### config.mk
export PLATFORM = ihp-sg13g2
export DESIGN_NAME = spi_slave_if
export DESIGN_NICKNAME = d
export VERILOG_FILES = /design/src/rtl/spi_slave_if.sv
export SDC_FILE = /design/constraint.sdc
export NUM_CORES = 1
export LEC_CHECK = 0
export ABC_AREA = 0
export BUFFER_PORTS_ARGS = -buffer_cell sg13g2_buf_2
export CAP_MARGIN = 20
export CORE_ASPECT_RATIO = 1.5
export CORE_MARGIN = 30
export CORE_UTILIZATION = 37
export DETAILED_ROUTE_END_ITERATION = 10
export PLACE_DENSITY = 0.65
export SYNTH_ARGS = -nofsm -noshare
export SYNTH_HDL_FRONTEND = slang
export SYNTH_SLANG_ARGS = --single-unit
### constraint.sdc
create_clock -name clk -period 1.7 [get_ports clk]
set_input_delay 0.085 -clock clk [delete_from_list [all_inputs] [get_ports clk]]
set_output_delay 0.085 -clock clk [all_outputs]
set_load 0.05 [all_outputs]
### src/rtl/spi_slave_if.sv
// -----------------------------------------------------------------------------
// spi_slave_if
//   SPI slave front-end. Deserialises 10-bit {cmd[1:0], payload[7:0]} frames
//   from mosi (MSB first) into rx_data with a one-cycle rx_valid pulse, and
//   serialises one 8-bit read byte onto miso during a read-data frame.
//   The SPI bit clock is the system clock: one bit per rising clk edge.
//
// Optional feature macro: SPI_BUSY_OUT_EN
//   defined   -> adds registered output busy, high whenever state != IDLE.
//   undefined -> busy port and logic absent.
//
// Ports
//   clk       in   system / SPI bit clock (rising edge)
//   rst       in   synchronous reset, active-high
//   mosi      in   serial data from master, MSB first
//   ss_n      in   slave select, active-low; high ends or aborts a frame
//   tx_data   in   read byte returned to master
//   tx_valid  in   tx_data valid; starts miso shifting in the read-data wait
//   miso      out  serial data to master, MSB first; 0 when not shifting
//   rx_data   out  last complete frame, [9:8] = cmd, [7:0] = payload
//   rx_valid  out  one-cycle pulse when rx_data updates
//   busy      out  (SPI_BUSY_OUT_EN only) state != IDLE
// -----------------------------------------------------------------------------
module spi_slave_if #(
  parameter int FRAME_W = 10,
  parameter int DATA_W  = 8
) (
  input  logic              clk,
  input  logic              rst,
  input  logic              mosi,
  input  logic              ss_n,
  input  logic [DATA_W-1:0] tx_data,
  input  logic              tx_valid,
  output logic              miso,
  output logic [FRAME_W-1:0] rx_data,
  output logic              rx_valid
`ifdef SPI_BUSY_OUT_EN
  ,
  output logic              busy
`endif
);

  localparam int BCW = $clog2(FRAME_W + 1);
  localparam int TCW = $clog2(DATA_W + 2);

  localparam logic [BCW-1:0] FRAME_LAST = BCW'(FRAME_W - 1);
  localparam logic [BCW-1:0] FRAME_FULL = BCW'(FRAME_W);
  localparam logic [TCW-1:0] TX_LAST    = TCW'(DATA_W);
  localparam logic [TCW-1:0] TX_DONE    = TCW'(DATA_W + 1);

  typedef enum logic [2:0] {
    IDLE      = 3'd0,
    CHK_CMD   = 3'd1,
    WRITE     = 3'd2,
    READ_ADD  = 3'd3,
    READ_DATA = 3'd4
  } state_t;

  state_t               state_q, state_d;
  logic [BCW-1:0]       bit_cnt_q, bit_cnt_d;
  logic [FRAME_W-1:0]   shift_q, shift_d;
  logic [FRAME_W-1:0]   rx_data_q, rx_data_d;
  logic                 rx_valid_q, rx_valid_d;
  logic                 rd_addr_seen_q, rd_addr_seen_d;
  logic [DATA_W-1:0]    tx_shift_q, tx_shift_d;
  // 0: waiting for tx_valid, 1..DATA_W: shifting, DATA_W+1: finished
  logic [TCW-1:0]       tx_cnt_q, tx_cnt_d;
  logic                 miso_q, miso_d;
  logic [FRAME_W-1:0]   shift_in;

  assign shift_in = {shift_q[FRAME_W-2:0], mosi};

  always_comb begin
    state_d        = state_q;
    bit_cnt_d      = bit_cnt_q;
    shift_d        = shift_q;
    rx_data_d      = rx_data_q;
    rx_valid_d     = 1'b0;
    rd_addr_seen_d = rd_addr_seen_q;
    tx_shift_d     = tx_shift_q;
    tx_cnt_d       = tx_cnt_q;
    miso_d         = 1'b0;

    case (state_q)
      IDLE: begin
        bit_cnt_d = '0;
        tx_cnt_d  = '0;
        // The selecting edge carries a preamble bit that is discarded.
        if (!ss_n) state_d = CHK_CMD;
      end

      CHK_CMD: begin
        if (ss_n) begin
          state_d   = IDLE;
          bit_cnt_d = '0;
        end else begin
          shift_d   = shift_in;
          bit_cnt_d = BCW'(1);
          if (!mosi)               state_d = WRITE;
          else if (rd_addr_seen_q) state_d = READ_DATA;
          else                     state_d = READ_ADD;
        end
      end

      WRITE, READ_ADD, READ_DATA: begin
        if (ss_n) begin
          state_d   = IDLE;
          bit_cnt_d = '0;
          tx_cnt_d  = '0;
          // Deselect on the edge right after the last miso bit still counts
          // as a finished read.
          if (state_q == READ_DATA && tx_cnt_q == TX_LAST) rd_addr_seen_d = 1'b0;
        end else if (bit_cnt_q != FRAME_FULL) begin
          shift_d   = shift_in;
          bit_cnt_d = bit_cnt_q + 1'b1;
          if (bit_cnt_q == FRAME_LAST) begin
            rx_data_d  = shift_in;
            rx_valid_d = 1'b1;
            if (state_q == READ_ADD) rd_addr_seen_d = 1'b1;
          end
        end else if (state_q == READ_DATA) begin
          if (tx_cnt_q == '0) begin
            if (tx_valid) begin
              tx_shift_d = tx_data;
              miso_d     = tx_data[DATA_W-1];
              tx_cnt_d   = TCW'(1);
            end
          end else if (tx_cnt_q < TX_LAST) begin
            miso_d     = tx_shift_q[DATA_W-2];
            tx_shift_d = {tx_shift_q[DATA_W-2:0], 1'b0};
            tx_cnt_d   = tx_cnt_q + 1'b1;
          end else if (tx_cnt_q == TX_LAST) begin
            rd_addr_seen_d = 1'b0;
            tx_cnt_d       = TX_DONE;
          end
        end
      end

      default: begin
        state_d   = IDLE;
        bit_cnt_d = '0;
        tx_cnt_d  = '0;
      end
    endcase
  end

  always_ff @(posedge clk) begin
    shift_q    <= shift_d;
    tx_shift_q <= tx_shift_d;
    if (rst) begin
      state_q        <= IDLE;
      bit_cnt_q      <= '0;
      rx_data_q      <= '0;
      rx_valid_q     <= 1'b0;
      rd_addr_seen_q <= 1'b0;
      tx_cnt_q       <= '0;
      miso_q         <= 1'b0;
    end else begin
      state_q        <= state_d;
      bit_cnt_q      <= bit_cnt_d;
      rx_data_q      <= rx_data_d;
      rx_valid_q     <= rx_valid_d;
      rd_addr_seen_q <= rd_addr_seen_d;
      tx_cnt_q       <= tx_cnt_d;
      miso_q         <= miso_d;
    end
  end

  assign miso     = miso_q;
  assign rx_data  = rx_data_q;
  assign rx_valid = rx_valid_q;

`ifdef SPI_BUSY_OUT_EN
  logic busy_q;

  always_ff @(posedge clk) begin
    if (rst) busy_q <= 1'b0;
    else     busy_q <= (state_d != IDLE);
  end

  assign busy = busy_q;
`endif

endmodule

After elaboration in Yosys (flattened, before gate mapping) --
Cells that the tools add are included. W data, S select, Z words.
Storage, ports and cells: register bits 40, bits of input ports 13, word-level logic and storage cells 94
Operators by class: $add $sub $neg 2, order comparisons 1, equal/unequal tests 23, multiplexer cells 38, bitwise gates (word level) 5, reductions and logical operators 16
Operators with widths (count):
- $mux W4 | 9
- $mux W9 | 3
- $mux W7 | 3
- $pmux W9 S2 | 1
- $pmux W4 S2 | 2
- $mux W3 | 5
- $ne A3 B3 Y1 const B | 5
- $mux W1 | 14
- $ne A2 B2 Y1 const B | 6
- $pmux W3 S3 | 1
- $add A4 B1 Y4 const B | 2
- $eq A4 B4 Y1 const B | 2
- $ne A4 B4 Y1 const B | 2
- $reduce_and A4 Y1 | 2
- $reduce_and A8 Y1 | 1
- $eq A3 B2 Y1 const B | 2
- $ne A3 B2 Y1 const B | 2
- $reduce_and A6 Y1 | 1
- $reduce_bool A3 Y1 | 2
- $ne A5 B5 Y1 const B | 1
- $not A1 Y1 | 5
- $reduce_and A5 Y1 | 1
- $reduce_or A5 Y1 | 1
- $logic_not A4 Y1 | 1
- 10 further kinds | 11

Longest topological paths before layout --
Gate-level depths: netlist of the first run.
depth after elaboration 8, gate-level depth with buffers 7

Least setup slack after synthesis of the first run --
OpenSTA, ideal clock, no wires.
kind register to register, start register state_q[2], end register tx_shift_q[6], arrival 0.957 ns, path slack 0.625 ns, stages on the path, launching flop included 7, clock period less this slack 1.075 ns, cell sequence dfrbpq_1 nor2b_2 nor2b_2 nand2_2 or4_1 buf_4 mux2_1
On the way: longest elaborated chain between the ends 3, elaborated cells on any way between the ends 5
RTL lines:
- start, declared | RTL line 59 | state_t state_q, state_d;
- start signal, assigned | RTL line 159 | state_q <= state_d;
- $eq A3 B3 Y1 or $eq A3 B2 Y1 (tied branches) | RTL line 84, 121
- $reduce_or A3 Y1 | RTL line 84 | case (state_q)
- $reduce_and A6 Y1 (no line) (*)
- end signal, assigned | RTL line 149 | tx_shift_q <= tx_shift_d;
- end, declared | RTL line 65 | logic [DATA_W-1:0] tx_shift_q, tx_shift_d;
Every way passes the cells marked *; elsewhere a longest branch is shown, timed or not. A chain may end at the register's enable or synchronous reset.

Final worst setup path of the first run --
start register state_q[2], end register shift_q[4]
On the way: longest elaborated chain between the ends 4, elaborated cells on any way between the ends 11
RTL lines:
- $eq A3 B3 Y1 or $eq A3 B2 Y1 (tied branches) | RTL line 84
- $reduce_or A3 Y1 | RTL line 84
- $ne A2 B2 Y1 (no line) or $reduce_bool A2 Y1 (tied branches)
- $reduce_and A4 Y1 (no line)
- end signal, assigned | RTL line 148 | shift_q <= shift_d;
- end, declared | RTL line 61 | logic [FRAME_W-1:0] shift_q, shift_d;
Parallel ways exist; a longest one is shown, timed or not.

==> run metrics, run 1 <==
status=complete, no violations; Worst Hold Endpoint=rx_data[9]$_SDFFE_PP0P_; gpl congestion=0.5013; Tapcells=0; antenna violations before repair=0; drt pass-1 iters=4; sequential share of the synthesized area=54.66%; I/O Buffers=24; worst stage delay on the critical path=220 ps; Post-Syn Instances=roughly 190; final setup fails=0; CP Buf/Inv Count=1; Crit Path Max Fanout=6; final slew viol count=0; Hold Fails Final Rpt=0; clock skew=2.902 ps; worst hold start=rst; pre-CTS WS=380.0 ps; Core ar.=9337 um2; PwrDens=466.2 nW/um2; max-fanout violation count=0; hold path depth=2; DR vias=1407; total power=1.952 mW; largest net degree at the start of global routing=9; Peak supply drop=~0.003 V; setup TNS=0 ps; Netlist cell types=30; CTS resizes=0; Top cell by count, worst path=nor2b_2; top post-synthesis cells by area=dfrbpq_1 (55%), mux2_1 (11%), a21oi_1 (5.1%); number of nets still failing antenna checks after routing=0; family with the most delay on the worst path=simple AND/OR/NAND/NOR gates; Mapped Area=roughly 3600 um2; die height=180.6 um; GRT Metal2 Usage=8.697%; Routed WL per cell=21.94 um; fill count=568; grt Metal3 use=5.351%; design area=between 4000 and 5000 um2; Tcrit/Tclk final=between 70% and 80%; final non-filler cell total=~260; Worst Setup Path Type=reg2reg; highest-delay cell along the critical path=dfrbpq_1; root buffer cell=buf_4; CP endpoint kind=register; Die Wd=140.4 um; GR peak layer=Metal2; share of cells above drive strength 1=15.59%; min Tclk post-route=1332 ps; Arr. time, crit path=1440 ps; DP Wirelength=about 4600 um; clock latency on the worst-skew pair=220 ps; critical path, cell by cell=nor2b_2, nor2b_2, nand2b_1, a21oi_1, buf_2, mux2_1; largest buffer count on any clock path=2; htree depth=3; DRC=0; placed cell areas=roughly 4100 um2; Sink Count=40; RSZ-0062 raised after global routing=no; Starting Density=between 30% and 40%; Post-CTS Hold Buffers=0; total gr overflow=0; Critical Path Source Type=register; Rows=31; leading area contributor after synthesis=dfrbpq_1; initial detailed-routing violation count=36; R2R Path End=shift_q[4]$_DFFE_PP_; final worst slack=~370 ps; Worst R2R Setup Slack=370 ps; Slew Limit Headroom=83.05%; f_max=0.7509 GHz; RR Startpoint=state_q[2]$_SDFFE_PP0P_; GRT Util Overall=3.428%; num ports=25; Leakage Power=around 340 nW; nets=278; Synth Area per Inst=18.67 um2; CTS Buf Count=9; Reg clk slew, reported paths=roughly 40 ps; Post-Place Cells=254; ys flop type=dfrbpq_1; CP required=1810 ps; Worst Hold Class=in2reg; share of the synthesized area in the top cell type=54.66%; Yosys Warn Count=1; Metal4 Use GR=0%; drt total wl=5770 um; maxcap violations=0; vias per cell=5.350; vias in the first global route=1504; Area Overhead vs Synth=16.80%; Yosys reg bits=40; die area=about 25000 um2; Ant. Diodes=0; first-pass GRT wire length=9504 um; CTS tree=built; worst slew pin tran=425.1 ps; postcts setup bufs=0; FF-to-FF path depth=6
[power by group]
group	switching, mW	total, mW	internal, mW
registers	0.0459	1.45	1.41
clock network	0.198	0.392	0.194
logic	0.0410	0.108	0.0674
[worst register-to-register path, delay by kind of cell (launching register included)]
family | cells | stage delay, ps
simple gates | 3 | 430
compound gates | 1 | 220
flops | 1 | 220
mux | 1 | 170
buf+inv | 1 | 180
[layer usage]
layer / routed length, um / vias to the layer above
Metal3: 2484 / 23
Metal4: 136 / 0
Metal1: - / 804
Metal5: 0 / -
Metal2: 3148 / 580
[Yosys cell counts (4+ instances only)]
| cell type | n |
|---|---|
| dfrbpq_1 | 40 |
| mux2_1 | 22 |
| a21oi_1 | 20 |
| o21ai_1 | 16 |
| nand2_1 | 15 |
| nand2b_1 | 11 |
| nor2_1 | 7 |
| and2_1 | 6 |
| nor2b_1 | 6 |
| buf_2 | 5 |
| nand3_1 | 5 |
| nand3b_1 | 4 |
[area by class of cell]
cell class | count | area (um2) | share of cell area, %
inverters | 3 | 16.33 | 0.3899
clock buffers | 9 | 130.6 | 3.120
repair buffers | 33 | 284.9 | 6.802
tie cells | 40 | 290.3 | 6.932
multi-input cells | 138 | 1506 | 35.96
flip-flops and latches | 40 | 1960 | 46.79
[sequential cells by signal (all words and copies together) (netlist names)]
name / cells
rx_data: 10
rd_addr_seen_q: 1
bit_cnt_q: 4
rx_valid: 1
tx_cnt_q: 4
miso: 1
shift_q: 9
tx_shift_q: 7
state_q: 3
[how the worst max path moves through the flow]
stage	start	slack (ps)	depth (start not counted)	end
final	state_q[2]$_SDFFE_PP0P_	370	6	shift_q[4]$_DFFE_PP_
after global routing	state_q[2]$_SDFFE_PP0P_	270	6	shift_q[4]$_DFFE_PP_
after CTS	state_q[2]$_SDFFE_PP0P_	370	6	shift_q[4]$_DFFE_PP_
after detailed placement	state_q[2]$_SDFFE_PP0P_	380	6	shift_q[4]$_DFFE_PP_
after global placement	state_q[2]$_SDFFE_PP0P_	410	6	shift_q[0]$_DFFE_PP_
after floorplan	state_q[2]$_SDFFE_PP0P_	630	6	tx_shift_q[6]$_DFFE_PP_
[through the flow]
step	util, %	hold WS (ps)
after CTS	44.85	29.95
after detailed placement	43.45	271.2
after global placement	43.45	270.2
final	44.85	38.41
after global routing	44.85	25.25
after floorplan	-	137.7
[kinds of logic (layout without fill, tap and decap cells)]
family / count (synthesis) / after routing / share of synthesized area, %
AND/OR/NAND/NOR: 72 / 72 / 18.88
AO/OA/AOI/OAI: 42 / 42 / 11.18
flip-flops: 40 / 40 / 54.66
multiplexers: 22 / 22 / 11.13
buffers and inverters: 13 / 45 / 3.138
XOR/XNOR: 2 / 2 / 0.8097
other: 1 / 40 / 0.2024
[cell usage in the layout, fill, tap and decap left out, types with 3 or more instances in the layout]
cell,instances
nand3b_1,4
tiehi,40
nor4_1,3
o21ai_1,16
buf_4,9
nor3_1,3
buf_2,25
nand2_1,15
nor2b_1,6
nand3_1,5
mux2_1,22
a21o_1,3
nor2_1,7
nand2b_1,11
a21oi_1,20
dfrbpq_1,40
buf_1,8
inv_1,3
and2_1,6
or2_1,3
Power figures use the tool's default switching activity.
==> inputs of run 2 (changes only) <==
- PLACE_DENSITY: 0.65 -> 0.67
- clock period: 1.7 -> 1.15 ns (I/O delays scaled with it)
==> run metrics, run 2 (synthesized netlist as in run 1, its figures left out) <==
status=complete, no violations (unchanged); die height=180.6 um (unchanged); Metal2 wire length=3669 um (was 3148 um); maxcap violations=0 (unchanged); drt pass-1 iters=4 (unchanged); design area=4364 um2 (was 4188 um2); initial detailed-routing violation count=96 (was 36); root buffer cell=buf_4 (unchanged); setup TNS=0 ps (unchanged); Leakage Power=328.2 nW (was 336.6 nW); Worst Setup SP=bit_cnt_q[0]$_SDFFE_PP0P_ (was state_q[2]$_SDFFE_PP0P_); Worst Setup Path Type=reg2reg (unchanged); clock skew=5.550 ps (was 2.902 ps); Critical Path Source Type=register (unchanged); vias in the first global route=1472 (was 1504); GRT Util Overall=3.514% (was 3.428%); CP Buf/Inv Count=1 (unchanged); Starting Density=38.40% (unchanged); Arr. time, crit path=1190 ps (was 1440 ps); Die Wd=140.4 um (unchanged); Reg clk slew, reported paths=40 ps (about the same); worst hold start=rst (unchanged); num ports=25 (unchanged); total gr overflow=0 (unchanged); Crit Path Max Fanout=7 (was 6); Peak supply drop=0.004106 V (was 0.003068 V); final slew viol count=0 (unchanged); most frequent cells in the layout=dfrbpq_1 (40), tiehi (40), buf_2 (27), mux2_1 (22), a21oi_1 (18) (was dfrbpq_1 (40), tiehi (40), buf_2 (25), mux2_1 (22), a21oi_1 (20)); worst slew pin tran=282.6 ps (was 425.1 ps); Rows=31 (unchanged); Tcrit/Tclk final=93.78% (was 78.33%); Ant. Diodes=0 (unchanged); RSZ-0062 raised after global routing=no (unchanged); DR vias=1458 (was 1407); Metal4 WL post-DR=87 um (was 136 um); share of cells above drive strength 1=18.84% (was 15.59%); Tapcells=0 (unchanged); gpl congestion=0.4977 (was 0.5013); antenna violations before repair=0 (unchanged); number of nets still failing antenna checks after routing=0 (unchanged); vias per cell=5.283 (was 5.350); Core ar.=9337 um2 (unchanged); die area=25350 um2 (unchanged); nets=291 (was 278); CTS Buf Count=9 (unchanged); routed wl Metal3=2286 um (was 2484 um); worst stage delay on the critical path=210 ps (was 220 ps); f_max=0.9273 GHz (was 0.7509 GHz); largest buffer count on any clock path=2 (unchanged); I/O Buffers=24 (unchanged); placed cell areas=4193 um2 (was 4057 um2); max reg flops=10 (unchanged); min Tclk post-route=1078 ps (was 1332 ps); DR top layer=Metal4 (unchanged); Seq. cell area=1960 um2 (unchanged); Slew Limit Headroom=88.73% (was 83.05%); DP Wirelength=4742 um (was 4596 um); first-pass GRT wire length=9576 um (was 9504 um); Routed WL per cell=21.89 um (was 21.94 um); Hold Fails Final Rpt=0 (unchanged); Worst Hold Class=in2reg (unchanged); Multi-input gate area=1537 um2 (was 1506 um2); Sink Count=40 (unchanged); Area Overhead vs Synth=21.71% (was 16.80%); final setup fails=0 (unchanged); DRC=0 (unchanged); largest net degree at the start of global routing=9 (unchanged); clock latency on the worst-skew pair=230 ps (was 220 ps); RR Startpoint=bit_cnt_q[0]$_SDFFE_PP0P_ (was state_q[2]$_SDFFE_PP0P_); CP endpoint kind=register (unchanged); max-fanout violation count=0 (unchanged); family with the most delay on the worst path=simple AND/OR/NAND/NOR gates (unchanged); CTS tree=built (unchanged); CP required=1260 ps (was 1810 ps); htree depth=3 (unchanged); fill count=567 (was 568); critical path, cell by cell=nand2b_1, nor2_2, nand2_2, or4_1, buf_4, mux2_1 (was nor2b_2, nor2b_2, nand2b_1, a21oi_1, buf_2, mux2_1); drt total wl=6043 um (was 5770 um); PwrDens=665.7 nW/um2 (was 466.2 nW/um2); highest-delay cell along the critical path=dfrbpq_1 (unchanged)
-- run 2: metrics by stage --
step / utilization (%) / instances / hold slack (ps) / setup slack, ps / power, mW
floorplan: - / 231 / 110.2 / 75.47 / 2.272
global placement: 44.91 / 266 / 272.2 / 63.69 / 2.334
detailed placement: 44.91 / 266 / 275.9 / 64.35 / 2.342
CTS: 46.31 / 275 / 24.18 / 50.27 / 2.939
global route: 46.74 / 276 / 20.46 / 2.296 / 3.032
finish: 46.74 / 276 / 36.81 / 71.55 / 2.905
-- run 2: timing repair --
action	in CTS	in global routing
setup buffers	0	1
hold buffers	0	0
endpoints found under the setup margin	0	23
resized for setup	0	6
-- run 2: area by class of cell --
class / instances / area share, %
repair buffers: 46 / 9.854
flip-flops and latches: 40 / 44.91
inverters: 3 / 0.3742
multi-input cells: 138 / 35.22
tie cells: 40 / 6.653
clock buffers: 9 / 2.994
-- run 2: where the power goes --
part	internal, mW	switching, mW
Sequential	2.08	0.0695
Clock	0.286	0.301
Combinational	0.107	0.0636
-- run 2: worst register-to-register path, delay by kind of cell (launching register included) --
family | cells | stage delay (ps)
flip-flops | 1 | 210
AND/OR/NAND/NOR | 4 | 500
buffers and inverters | 1 | 110
multiplexers | 1 | 130
-- run 2: worst paths after layout --
path                                                    end  depth (start not counted)  slack [ps]
worst min-delay path            rd_addr_seen_q$_SDFFE_PP0P_                          2          40
worst max-delay path                tx_shift_q[6]$_DFFE_PP_                          6          70
worst max register to register      tx_shift_q[6]$_DFFE_PP_                          6          70
worst min register to register      rx_data[9]$_SDFFE_PP0P_                          2         300
-- run 2: per-layer routing --
layer,up-vias,GRT usage [%]
Metal5,-,0
Metal4,0,0
Metal3,17,4.808
Metal2,609,9.771
Metal1,832,-
